--- src/rtl/mlp_pkg.sv ---
// Shared types and helpers for the MLP layer control blocks.
package mlp_pkg;

    typedef enum logic [2:0] {
        IDLE   = 3'd0,
        CLEAR  = 3'd1,
        ACCUM  = 3'd2,
        ACT    = 3'd3,
        OUTPUT = 3'd4,
        DONE   = 3'd5
    } seq_state_t;

    // $clog2 that never returns 0, so a one-entry index still gets a 1-bit port.
    function automatic int clog2_min1(input int n);
        return (n <= 2) ? 1 : $clog2(n);
    endfunction

endpackage

--- src/rtl/layer_sequencer.sv ---
// Layer sequencer: drives one shared neuron MAC datapath across every neuron of
// a layer (clear, NUM_INPUTS accumulate steps, bias+ReLU) and hands each result
// to a valid/ready consumer.
// Optional: define LAYER_SEQ_PERF_EN to add the perf_cycles busy-cycle counter.
module layer_sequencer
    import mlp_pkg::*;
#(
    parameter int NUM_INPUTS  = 10,
    parameter int NUM_NEURONS = 4,
    parameter int DATA_BITS   = 24,
    localparam int IDX_W      = clog2_min1(NUM_INPUTS),
    localparam int NID_W      = clog2_min1(NUM_NEURONS)
) (
    input  logic                 clk,
    input  logic                 rstn,
    input  logic                 start,
    input  logic                 abort,
    output logic                 busy,
    output logic                 done,
    output logic                 mac_clear,
    output logic                 mac_en,
    output logic                 act_en,
    output logic [IDX_W-1:0]     in_idx,
    output logic [NID_W-1:0]     neuron_idx,
    input  logic [DATA_BITS-1:0] mac_result,
    output logic                 out_valid,
    input  logic                 out_ready,
    output logic [DATA_BITS-1:0] out_data,
`ifdef LAYER_SEQ_PERF_EN
    output logic [31:0]          perf_cycles,
`endif
    output logic [NID_W-1:0]     out_idx
);

    localparam logic [IDX_W-1:0] IDX_LAST = IDX_W'(NUM_INPUTS - 1);
    localparam logic [NID_W-1:0] NID_LAST = NID_W'(NUM_NEURONS - 1);

    seq_state_t           state_q, state_d;
    logic [IDX_W-1:0]     in_idx_q, in_idx_d;
    logic [NID_W-1:0]     neuron_idx_q, neuron_idx_d;
    logic [NID_W-1:0]     out_idx_q, out_idx_d;
    logic [DATA_BITS-1:0] out_data_q, out_data_d;
    // High only in the first OUTPUT cycle: mac_result is forwarded directly then,
    // and held in out_data_q from the following cycle on.
    logic                 out_first_q, out_first_d;

    // State and datapath-control registers.
    always_ff @(posedge clk or negedge rstn) begin
        if (!rstn) begin
            state_q      <= IDLE;
            in_idx_q     <= '0;
            neuron_idx_q <= '0;
            out_idx_q    <= '0;
            out_data_q   <= '0;
            out_first_q  <= 1'b0;
        end else begin
            state_q      <= state_d;
            in_idx_q     <= in_idx_d;
            neuron_idx_q <= neuron_idx_d;
            out_idx_q    <= out_idx_d;
            out_data_q   <= out_data_d;
            out_first_q  <= out_first_d;
        end
    end

    // Next-state and index sequencing; abort overrides everything below it.
    always_comb begin
        state_d      = state_q;
        in_idx_d     = in_idx_q;
        neuron_idx_d = neuron_idx_q;
        out_idx_d    = out_idx_q;
        out_data_d   = out_data_q;
        out_first_d  = 1'b0;

        case (state_q)
            IDLE: begin
                if (start) begin
                    state_d      = CLEAR;
                    neuron_idx_d = '0;
                    in_idx_d     = '0;
                end
            end
            CLEAR: begin
                in_idx_d = '0;
                state_d  = ACCUM;
            end
            ACCUM: begin
                // Terminal-count compare keeps in_idx from wrapping.
                if (in_idx_q == IDX_LAST) begin
                    in_idx_d = '0;
                    state_d  = ACT;
                end else begin
                    in_idx_d = in_idx_q + IDX_W'(1);
                end
            end
            ACT: begin
                out_idx_d   = neuron_idx_q;
                out_first_d = 1'b1;
                state_d     = OUTPUT;
            end
            OUTPUT: begin
                if (out_first_q) out_data_d = mac_result;
                if (out_ready) begin
                    if (neuron_idx_q == NID_LAST) begin
                        state_d = DONE;
                    end else begin
                        neuron_idx_d = neuron_idx_q + NID_W'(1);
                        state_d      = CLEAR;
                    end
                end
            end
            DONE: begin
                neuron_idx_d = '0;
                state_d      = IDLE;
            end
            default: state_d = IDLE;
        endcase

        if (abort && state_q != IDLE) begin
            state_d      = IDLE;
            in_idx_d     = '0;
            neuron_idx_d = '0;
            out_idx_d    = '0;
            out_first_d  = 1'b0;
        end
    end

    // Strobes decode straight from the state, so they are one-hot by construction.
    always_comb begin
        busy       = (state_q != IDLE);
        done       = (state_q == DONE);
        mac_clear  = (state_q == CLEAR);
        mac_en     = (state_q == ACCUM);
        act_en     = (state_q == ACT);
        out_valid  = (state_q == OUTPUT);
        in_idx     = in_idx_q;
        neuron_idx = neuron_idx_q;
        out_idx    = out_idx_q;
        out_data   = out_first_q ? mac_result : out_data_q;
    end

`ifdef LAYER_SEQ_PERF_EN
    logic [31:0] perf_q, perf_d;

    // Busy-cycle counter: restarts on an accepted start, saturates, holds in IDLE.
    always_comb begin
        perf_d = perf_q;
        if (state_q == IDLE) begin
            if (start) perf_d = '0;
        end else if (perf_q != 32'hFFFF_FFFF) begin
            perf_d = perf_q + 32'd1;
        end
    end

    // Counter register.
    always_ff @(posedge clk or negedge rstn) begin
        if (!rstn) perf_q <= '0;
        else       perf_q <= perf_d;
    end

    assign perf_cycles = perf_q;
`endif

endmodule

--- config.mk ---
export PLATFORM = asap7
export DESIGN_NAME = layer_sequencer
export DESIGN_NICKNAME = d
export VERILOG_FILES = /design/src/rtl/mlp_pkg.sv /design/src/rtl/layer_sequencer.sv
export SDC_FILE = /design/constraint.sdc
export NUM_CORES = 1
export LEC_CHECK = 0
export BUFFER_PORTS_ARGS = -buffer_cell BUFx2_ASAP7_75t_R
export CORE_MARGIN = 1
export CORE_UTILIZATION = 57
export CORNER = TC
export DETAILED_ROUTE_END_ITERATION = 10
export PLACE_DENSITY = 0.85
export SLEW_MARGIN = 30
export SYNTH_ARGS = -nofsm -noshare
export SYNTH_HDL_FRONTEND = slang
export SYNTH_SLANG_ARGS = --single-unit
--- constraint.sdc ---
# times in ps, capacitances in fF
create_clock -name clk -period 410 [get_ports clk]
set_input_delay 82 -clock clk [delete_from_list [all_inputs] [get_ports clk]]
set_output_delay 82 -clock clk [all_outputs]
set_load 2 [all_outputs]
==> impl_metrics.env, run 1 <==
export IMPL_result_of_the_run="completed"
export IMPL_postSynth_asyncResetShare_pct=100
export IMPL_cts_repair_timing_setup_buffer_count=0
export IMPL_hold_slack_ps=48.5
export IMPL_timing_critical_path_max_delay_family="flip-flops"
export IMPL_critical_path_n_buffers_inverters=3
export IMPL_max_freq_mhz=2640
export IMPL_p_sw_w=0.000236
export IMPL_finalHoldViolCount=0
export IMPL_rows=27
export IMPL_tritoncts="built"
export IMPL_post_synth_top_cells="AO21x1_ASAP7_75t_R, DFFASRHQNx1_ASAP7_75t_R, INVx1_ASAP7_75t_R"
export IMPL_timing_final_max_slew_violations=0
export IMPL_yosys_area_top_type="DFFASRHQNx1_ASAP7_75t_R"
export IMPL_timing_final_setup_violations=0
export IMPL_grt_remaining_overflow=0
export IMPL_critical_path_required_ps=328
export IMPL_drt_pass1_iterations=3
export IMPL_ctsHoldBuffers=0
export IMPL_worstPathCellList="INVx2 > OR3x1 > INVx2 > BUFx2"
export IMPL_worstPathArrival_ps=297
export IMPL_synth_top_area_share_pct=44.0
export IMPL_timing_critical_path_from_type="flip-flop"
export IMPL_grt_start_max_net_pins=37
export IMPL_share_of_final_layout_standard_cells_stronger_than_drive_strength_1_pct=42.6
export IMPL_yosys_warnings=1
export IMPL_fin_tns_setup_ps=0
export IMPL_post_route_min_period_ps=379
export IMPL_gr_usage_m3_pct=18.9
export IMPL_final_setup_skew_ps=4.36
export IMPL_detail_route_antenna_nets=0
export IMPL_synth_seq_area_share_pct=44.0
export IMPL_post_synth_cell_area_avg_sq_um=0.129
export IMPL_critical_path_most_common_cell="INVx2_ASAP7_75t_R"
export IMPL_synth_most_common_cell="AO21x1_ASAP7_75t_R"
export IMPL_fin_total_pwr_w=0.000618
export IMPL_via_count_of_the_first_global_routing_pass=2433
export IMPL_clkTransAtPathRegs_ps=32
export IMPL_netlist_instances=241
export IMPL_setup_worst_path_end_class="output pin"
export IMPL_tritoncts_num_sinks=36
export IMPL_critical_path_max_stage_delay_ps=100
export IMPL_synth_lib_cells_used_distinct=29
export IMPL_worst_setup_path_type="flip-flop to output pin"
export IMPL_comb_pwr_share_pct=61.4
export IMPL_drt_wirelength_per_cell_um=1.62
export IMPL_hold_path_class="input pin to flip-flop"
export IMPL_design_core_area_sq_um=53.5
export IMPL_track_usage_pct=9.43
export IMPL_gr_max_usage_layer="M2"
export IMPL_clock_tree_root_cell="BUFx2_ASAP7_75t_R"
export IMPL_rsz_0062_raised_after_global_routing="false"
export IMPL_routed_via_density=6.40
export IMPL_grt_util_m2_pct=20.8
export IMPL_postSynthRegisterBits=36
export IMPL_fp_dieW_um=9.37
export IMPL_cpMaxStageDelayCell="DFFASRHQNx1_ASAP7_75t_R"
export IMPL_max_vdd_ir_drop_uv=4060
export IMPL_power_per_cell_area_mw_per_mm2=16000
export IMPL_clock_tree_htree_level_count=2
export IMPL_pin_count=67
export IMPL_die_area_sq_um=87.8
export IMPL_first_iter_violations=60
export IMPL_timing_critical_path_fanout_max=14
export IMPL_p_leak_nw=26.7
export IMPL_start_util_pct=57.9
export IMPL_n_antenna_cell=0
export IMPL_synthFlopType="DFFASRHQNx1_ASAP7_75t_R"
export IMPL_share_clk_of_total_power_pct=9.5
export IMPL_cts_path_max_buffers=2
export IMPL_synth_top_cells_by_area="DFFASRHQNx1_ASAP7_75t_R, AO21x1_ASAP7_75t_R, OA21x2_ASAP7_75t_R"
export IMPL_fin_crit_sh_pct=92.5
export IMPL_timing_max_slew_rel_slack_pct=50.4
export IMPL_numCtsBuffers=5
export IMPL_switching_share_pct=38.2
export IMPL_cts_resized=0
export IMPL_io_buffer_count=66
export IMPL_worstMarginPinSlew_ps=159
export IMPL_global_route_wire_length_before_repair_mm=1.08
export IMPL_route_vias_total=2510
export IMPL_area_growth_synth_to_final_pct=24.5
export IMPL_route_detailed_drc=0
export IMPL_dp_hpwl_um=455
export IMPL_die_height_um=9.37
export IMPL_layout_nets=366
export IMPL_post_synth_instance_area_sq_um=31.0
export IMPL_clkLatencyLatePin_ps=52
export IMPL_finalCoreUtilization_pct=72.1
export IMPL_fraction_of_m4_tracks_used_by_global_routing_pct=3.47
export IMPL_routed_wl_um=636
export IMPL_seq_power_share_pct=29.1
export IMPL_drv_max_cap_violation_count=0
export IMPL_place_congestion=0.542
export IMPL_internal_power_w=0.000382
==> cell type report <==
type	instances	area, sq um
fill	308	15.0
multi-input combinational	148	14.1
sequential	36	13.6
timing repair buffer	69	5.07
inverter	41	1.91
tap	54	1.57
tie	36	1.57
clock buffer	8	0.685
==> cells in the final DEF (no fill, tap or decap) <==
cell                     count
BUFx2_ASAP7_75t_R           73
AO21x1_ASAP7_75t_R          52
INVx1_ASAP7_75t_R           36
DFFASRHQNx1_ASAP7_75t_R     36
TIEHIx1_ASAP7_75t_R         36
OA21x2_ASAP7_75t_R          27
AND2x2_ASAP7_75t_R          25
AND3x1_ASAP7_75t_R           8
NAND2x1_ASAP7_75t_R          7
AND4x1_ASAP7_75t_R           5
INVx2_ASAP7_75t_R            4
OA211x2_ASAP7_75t_R          3
OAI21x1_ASAP7_75t_R          3
AO32x1_ASAP7_75t_R           3
BUFx3_ASAP7_75t_R            3
OR3x1_ASAP7_75t_R            2
OR2x2_ASAP7_75t_R            2
OR4x1_ASAP7_75t_R            2
INVx5_ASAP7_75t_R            1
AND2x4_ASAP7_75t_R           1
NAND2x2_ASAP7_75t_R          1
XOR2x2_ASAP7_75t_R           1
AO22x1_ASAP7_75t_R           1
AND5x1_ASAP7_75t_R           1
AO21x2_ASAP7_75t_R           1
AO221x1_ASAP7_75t_R          1
MAJx2_ASAP7_75t_R            1
AOI21x1_ASAP7_75t_R          1
BUFx8_ASAP7_75t_R            1
==> logic make-up after synthesis <==
| family | share of synthesized area [%] |
|---|---|
| buffers and inverters | 10.3 |
| and+or+nand+nor | 16.0 |
| DFF | 44.0 |
| adders and majority gates | 0.424 |
| AOI/OAI and AO/OA | 28.6 |
| other | 0.141 |
| xor gates and xnor gates | 0.518 |
==> through the flow <==
step,instance area [sq um],cells,worst slack (ps)
final,38.6,392,30.9
after global routing,38.6,392,18.2
after CTS,38.6,392,31.9
after detailed placement,37.9,384,97.1
after global placement,37.9,384,99.7
after floorplan,32.5,276,157
==> state kept, by name, indices dropped and copies added, names as in the netlist <==
signal,flops
in_idx,4
neuron_idx,2
out_data_q,24
out_first_q,1
out_idx,2
state_q,3
==> worst register-to-register path: stages, from the launching register on <==
cell	delay (ps)
DFFASRHQNx1_ASAP7_75t_R	106
AND2x4_ASAP7_75t_R	58
NAND2x2_ASAP7_75t_R	23
BUFx3_ASAP7_75t_R	44
OA21x2_ASAP7_75t_R	37
==> power by group through the flow <==
stage | logic, W | registers (W) | clock network, W
3_5_place_dp | 0.000378 | 0.000183 | 0
6_report | 0.000380 | 0.000180 | 0.0000586
2_1_floorplan | 0.000315 | 0.000171 | 0
5_1_grt | 0.000398 | 0.000182 | 0.0000614
3_3_place_gp | 0.000374 | 0.000182 | 0
4_1_cts | 0.000380 | 0.000180 | 0.0000591
==> final timing paths <==
check                      cells past startpoint             end     startpoint  slack (ps)
setup / recovery                               4          act_en     state_q[2]          31
hold / removal                                 3      state_q[2]      out_ready          49
setup reg to reg                               4  out_data_q[11]     state_q[0]         127
hold reg to reg                                1   neuron_idx[1]  neuron_idx[1]          69
max in group asynchronous                      1  out_data_q[16]           rstn         321
min in group asynchronous                      1   out_data_q[2]           rstn          52
==> layer usage <==
layer / routed length (um) / vias to the layer above
M1: - / 953
M2: 216 / 1328
M3: 315 / 192
M4: 79 / 37
M5: 26 / 0
M6: 0 / 0
M7: 0 / -
(Power assumes the default switching activity.)
==> run 2, diff against run 1 <==
CORE_UTILIZATION = 49   (was 57)
MAX_ROUTING_LAYER = M5   (was default)
PLACE_DENSITY = 0.75   (was 0.85)
REMOVE_ABC_BUFFERS = 1   (was default)
==> run 2 against run 1 <==
Against the previous run: wire length shrank 1.1%; critical path depth grew 1; clock power grew 5.5%; die area grew 13%; worst setup slack gained 25 ps; sequential cell count is the same; sequential share of layout area shrank 0.13 points; cell area grew 0.38%; combinational power is essentially flat; cell count grew 0.77%; largest cell class unchanged; highest routed layer unchanged.
==> impl_metrics.env, run 2 (same netlist as run 1, synthesis figures left out) <==
export IMPL_routed_wl_um=629
export IMPL_timing_final_max_slew_violations=0
export IMPL_clkLatencyLatePin_ps=52
export IMPL_timing_critical_path_fanout_max=28
export IMPL_worstPathArrival_ps=272
export IMPL_largest_register_ffs=24
export IMPL_cts_resized=0
export IMPL_first_iter_violations=64
export IMPL_track_usage_pct=10.4
export IMPL_fin_total_pwr_w=0.000618
export IMPL_die_height_um=9.95
export IMPL_design_core_area_sq_um=61.7
export IMPL_global_route_wire_length_before_repair_mm=1.04
export IMPL_worst_setup_path_type="flip-flop to output pin"
export IMPL_area_growth_synth_to_final_pct=25.0
export IMPL_drv_max_cap_violation_count=0
export IMPL_clkTransAtPathRegs_ps=30
export IMPL_fin_tns_setup_ps=0
export IMPL_drt_pass1_iterations=3
export IMPL_p_leak_nw=26.8
export IMPL_drt_wirelength_per_cell_um=1.59
export IMPL_mostFrequentLayoutCells="BUFx2_ASAP7_75t_R, AO21x1_ASAP7_75t_R, INVx1_ASAP7_75t_R, DFFASRHQNx1_ASAP7_75t_R, TIEHIx1_ASAP7_75t_R"
export IMPL_final_setup_skew_ps=4.98
export IMPL_hold_path_class="input pin to flip-flop"
export IMPL_share_of_final_layout_standard_cells_stronger_than_drive_strength_1_pct=42.4
export IMPL_rsz_0062_raised_after_global_routing="false"
export IMPL_die_area_sq_um=99.0
export IMPL_start_util_pct=50.2
export IMPL_m2_length_um=244
export IMPL_cpMaxStageDelayCell="DFFASRHQNx1_ASAP7_75t_R"
export IMPL_detail_route_antenna_nets=0
export IMPL_finalHoldViolCount=0
export IMPL_numCtsBuffers=5
export IMPL_max_vdd_ir_drop_uv=3880
export IMPL_place_congestion=0.546
export IMPL_largest_register="out_data_q"
export IMPL_tritoncts_num_sinks=36
export IMPL_timing_critical_path_from_type="flip-flop"
export IMPL_clock_tree_htree_level_count=2
export IMPL_setup_worst_path_end_class="output pin"
export IMPL_n_antenna_cell=0
export IMPL_io_buffer_count=66
export IMPL_max_freq_mhz=2830
export IMPL_routed_via_density=6.16
export IMPL_tritoncts="built"
export IMPL_post_route_min_period_ps=354
export IMPL_cts_repair_timing_setup_buffer_count=0
export IMPL_result_of_the_run="completed"
export IMPL_final_design_area_no_fill_sq_um=38.7
export IMPL_route_vias_total=2434
export IMPL_layout_nets=366
export IMPL_postPlaceCellArea_sq_um=38.0
export IMPL_detailroute_wirelength_m3_um=298
export IMPL_via_count_of_the_first_global_routing_pass=2350
export IMPL_clock_tree_root_cell="BUFx2_ASAP7_75t_R"
export IMPL_grt_remaining_overflow=0
export IMPL_timing_max_slew_rel_slack_pct=49.5
export IMPL_rows=29
export IMPL_worstPathCellList="INVx2 > BUFx3 > NAND2x2 > INVx2 > BUFx2"
export IMPL_m4WireLength_um=56
export IMPL_layout_cells_most_common="BUFx2_ASAP7_75t_R"
export IMPL_power_per_cell_area_mw_per_mm2=16000
export IMPL_worstMarginPinSlew_ps=162
export IMPL_dp_hpwl_um=449
export IMPL_fin_crit_sh_pct=86.3
export IMPL_pin_count=67
export IMPL_fp_dieW_um=9.95
export IMPL_cts_path_max_buffers=2
export IMPL_critical_path_required_ps=328
export IMPL_critical_path_max_stage_delay_ps=100
export IMPL_ctsHoldBuffers=0
export IMPL_grt_start_max_net_pins=37
export IMPL_route_detailed_drc=0
export IMPL_timing_final_setup_violations=0
export IMPL_critical_path_most_common_cell="INVx2_ASAP7_75t_R"
==> run 2: cell count changes in the layout (fill, tap and decap cells not counted), sizes merged <==
cell	before	now
BUF	77	76
==> run 2: worst max-delay path: cells and delay by family, from the launching register on <==
family                 cells  cell delay [ps]
buffers and inverters      4               93
and+or+nand+nor            1               26
DFF                        1              100
==> run 2: final cells by class <==
class,instances,area [sq um]
Fill cell,376,23.0
Inverter,41,1.91
Clock buffer,7,0.714
Tap cell,58,1.69
Tie cell,36,1.57
Multi-Input combinational cell,148,14.1
Sequential cell,36,13.6
Timing Repair Buffer,69,5.07
==> run 2: final timing paths <==
kind	from	to	slack, ps	cells after the start
worst max-delay path	state_q[2]	out_valid	56	5
worst min-delay path	out_ready	state_q[2]	52	3
worst max register to register	state_q[2]	neuron_idx[0]	122	5
worst min register to register	neuron_idx[1]	neuron_idx[1]	68	1
max in group asynchronous	rstn	out_first_q	319	1
min in group asynchronous	rstn	out_data_q[16]	52	1
==> run 2: layer usage <==
metal	vias up	global-route usage [%]	share of wire, %
M1	952	-	-
M2	1296	18.2	39
M3	148	15.8	47
M4	38	2.44	8.9
M5	0	2.63	4.6
M6	0	-	0
M7	-	-	0
==> run 2: power by group <==
part,internal (W),switching (W)
Sequential,0.000154,0.0000260
Combinational,0.000203,0.000174
Clock,0.0000287,0.0000330
==> run 2: metrics by stage <==
stage	hold WS, ps	util (%)	worst slack, ps	std cells
final	51.8	62.7	56.0	395
after floorplan	60.8	-	78.5	261
after global placement	68.7	61.6	120	388
after CTS	50.5	62.7	54.8	395
after global routing	49.3	62.7	41.7	395
after detailed placement	69.1	61.6	118	388
==> run 3, diff against run 2 <==
CTS_BUF_LIST = BUFx2_ASAP7_75t_R   (was default)
==> run 3 against run 2 <==
Against the previous run: fmax is 0.25% lower; cell count stayed put; via count is 0.74% higher; cell area is 0.60% lower; sequential share of layout area is 0.21 points higher; largest cell class unchanged; largest power group unchanged.
==> impl_metrics.env, run 3 (same netlist as run 1, synthesis figures left out) <==
export IMPL_result_of_the_run="completed"
export IMPL_max_vdd_ir_drop_uv=3820
export IMPL_drt_wirelength_per_cell_um=1.59
export IMPL_track_usage_pct=10.4
export IMPL_start_util_pct=50.2
export IMPL_routed_wl_um=628
export IMPL_first_iter_violations=54
export IMPL_largest_register_ffs=24
export IMPL_rsz_0062_raised_after_global_routing="false"
export IMPL_timing_final_max_slew_violations=0
export IMPL_clock_tree_root_cell="BUFx2_ASAP7_75t_R"
export IMPL_timing_critical_path_max_delay_family="flip-flops"
export IMPL_grt_start_max_net_pins=37
export IMPL_post_route_min_period_ps=355
export IMPL_route_detailed_drc=0
export IMPL_hold_path_cell_count=3
export IMPL_place_congestion=0.546
export IMPL_detail_route_antenna_nets=0
export IMPL_cts_path_max_buffers=2
export IMPL_share_of_final_layout_standard_cells_stronger_than_drive_strength_1_pct=42.4
export IMPL_clkLatencyLatePin_ps=52
export IMPL_worstPathCellList="INVx2 > BUFx3 > AND3x1 > BUFx2"
export IMPL_tritoncts="built"
export IMPL_pin_count=67
export IMPL_clkTransAtPathRegs_ps=32
export IMPL_global_route_wire_length_before_repair_mm=1.04
export IMPL_drt_pass1_iterations=3
export IMPL_clock_tree_htree_level_count=2
export IMPL_gr_usage_m3_pct=15.9
export IMPL_route_vias_total=2452
export IMPL_area_growth_synth_to_final_pct=24.2
export IMPL_cp_num_cells=4
export IMPL_holdCritStartpoint="out_ready"
export IMPL_setup_worst_path_end_class="output pin"
export IMPL_fraction_of_m4_tracks_used_by_global_routing_pct=2.44
export IMPL_timing_max_slew_rel_slack_pct=49.4
export IMPL_timing_critical_path_from_type="flip-flop"
export IMPL_drv_max_cap_violation_count=0
export IMPL_critical_path_required_ps=328
export IMPL_timing_critical_path_fanout_max=28
export IMPL_design_core_area_sq_um=61.7
export IMPL_regToRegStartpoint="state_q[2]"
export IMPL_worst_setup_path_type="flip-flop to output pin"
export IMPL_fillers=383
export IMPL_power_per_cell_area_mw_per_mm2=15700
export IMPL_p_leak_nw=26.4
export IMPL_grt_remaining_overflow=0
export IMPL_timing_critical_path_from="state_q[2]"
export IMPL_worstRegToRegCells=5
export IMPL_via_count_of_the_first_global_routing_pass=2351
export IMPL_dp_hpwl_um=449
export IMPL_worstPathArrival_ps=273
export IMPL_fin_tns_setup_ps=0
export IMPL_layout_cells_most_common="BUFx2_ASAP7_75t_R"
export IMPL_finalCoreUtilization_pct=62.4
export IMPL_max_freq_mhz=2820
export IMPL_tritoncts_num_sinks=36
export IMPL_numCtsBuffers=5
export IMPL_routed_via_density=6.21
export IMPL_n_antenna_cell=0
export IMPL_final_setup_skew_ps=4.60
export IMPL_ctsHoldBuffers=0
export IMPL_mostFrequentLayoutCells="BUFx2_ASAP7_75t_R, AO21x1_ASAP7_75t_R, INVx1_ASAP7_75t_R, DFFASRHQNx1_ASAP7_75t_R, TIEHIx1_ASAP7_75t_R"
export IMPL_fin_crit_sh_pct=86.5
export IMPL_gr_max_usage_layer="M2"
export IMPL_fp_dieW_um=9.95
export IMPL_worstMarginPinSlew_ps=162
export IMPL_die_height_um=9.95
export IMPL_cts_repair_timing_setup_buffer_count=0
export IMPL_critical_path_n_buffers_inverters=3
export IMPL_grt_util_m2_pct=18.1
export IMPL_largest_register="out_data_q"
export IMPL_cpMaxStageDelayCell="DFFASRHQNx1_ASAP7_75t_R"
export IMPL_die_area_sq_um=99.0
export IMPL_rows=29
export IMPL_timing_final_setup_violations=0
export IMPL_hold_path_class="input pin to flip-flop"
export IMPL_critical_path_max_stage_delay_ps=100
export IMPL_layout_nets=366
export IMPL_cts_resized=0
export IMPL_io_buffer_count=66
export IMPL_finalHoldViolCount=0
==> run 3: final cells by class <==
type | count | area (sq um) | area share, %
tie | 36 | 1.57 | 4.09
timing repair buffer | 69 | 5.07 | 13.2
sequential | 36 | 13.6 | 35.5
tap | 58 | 1.69 | 4.39
clock buffer | 5 | 0.365 | 0.947
multi-input combinational | 148 | 14.1 | 36.7
clock inverter | 2 | 0.117 | 0.303
inverter | 41 | 1.91 | 4.96
==> run 3: routing by layer <==
metal / share of wire (%) / wire (um)
M4: 8.3 / 52
M5: 4.8 / 30
M2: 39 / 243
M6: 0 / 0
M7: 0 / 0
M3: 48 / 301
==> run 3: final timing paths <==
check / end / slack, ps
worst min register to register: neuron_idx[1] / 68
worst min-delay path: state_q[2] / 51
worst max-delay path: done / 55
max in group asynchronous: out_first_q / 320
worst max register to register: neuron_idx[0] / 121
min in group asynchronous: out_data_q[18] / 53
==> run 3: stage by stage <==
stage               worst slack (ps)  hold slack [ps]  cell area (sq um)  cells  total power [W]
finish                          55.1             50.5               38.5    395         0.000604
CTS                             53.8             49.5               38.5    395         0.000607
floorplan                       78.5             60.8               31.2    261         0.000471
detailed placement               118             69.1               38.0    388         0.000560
global placement                 120             68.7               38.0    388         0.000557
global route                    40.9             48.4               38.5    395         0.000630
==> run 3: tightest hold or removal path: cells and delay by family <==
| family | cells | cell delay (ps) |
|---|---|---|
| buffers and inverters | 2 | 20 |
| AOI/OAI and AO/OA | 1 | 19 |
==> run 3: power by group <==
group / switching (W) / total [W] / internal (W)
logic: 0.000173 / 0.000376 / 0.000203
registers: 0.0000261 / 0.000180 / 0.000154
clock network: 0.0000341 / 0.0000478 / 0.0000138
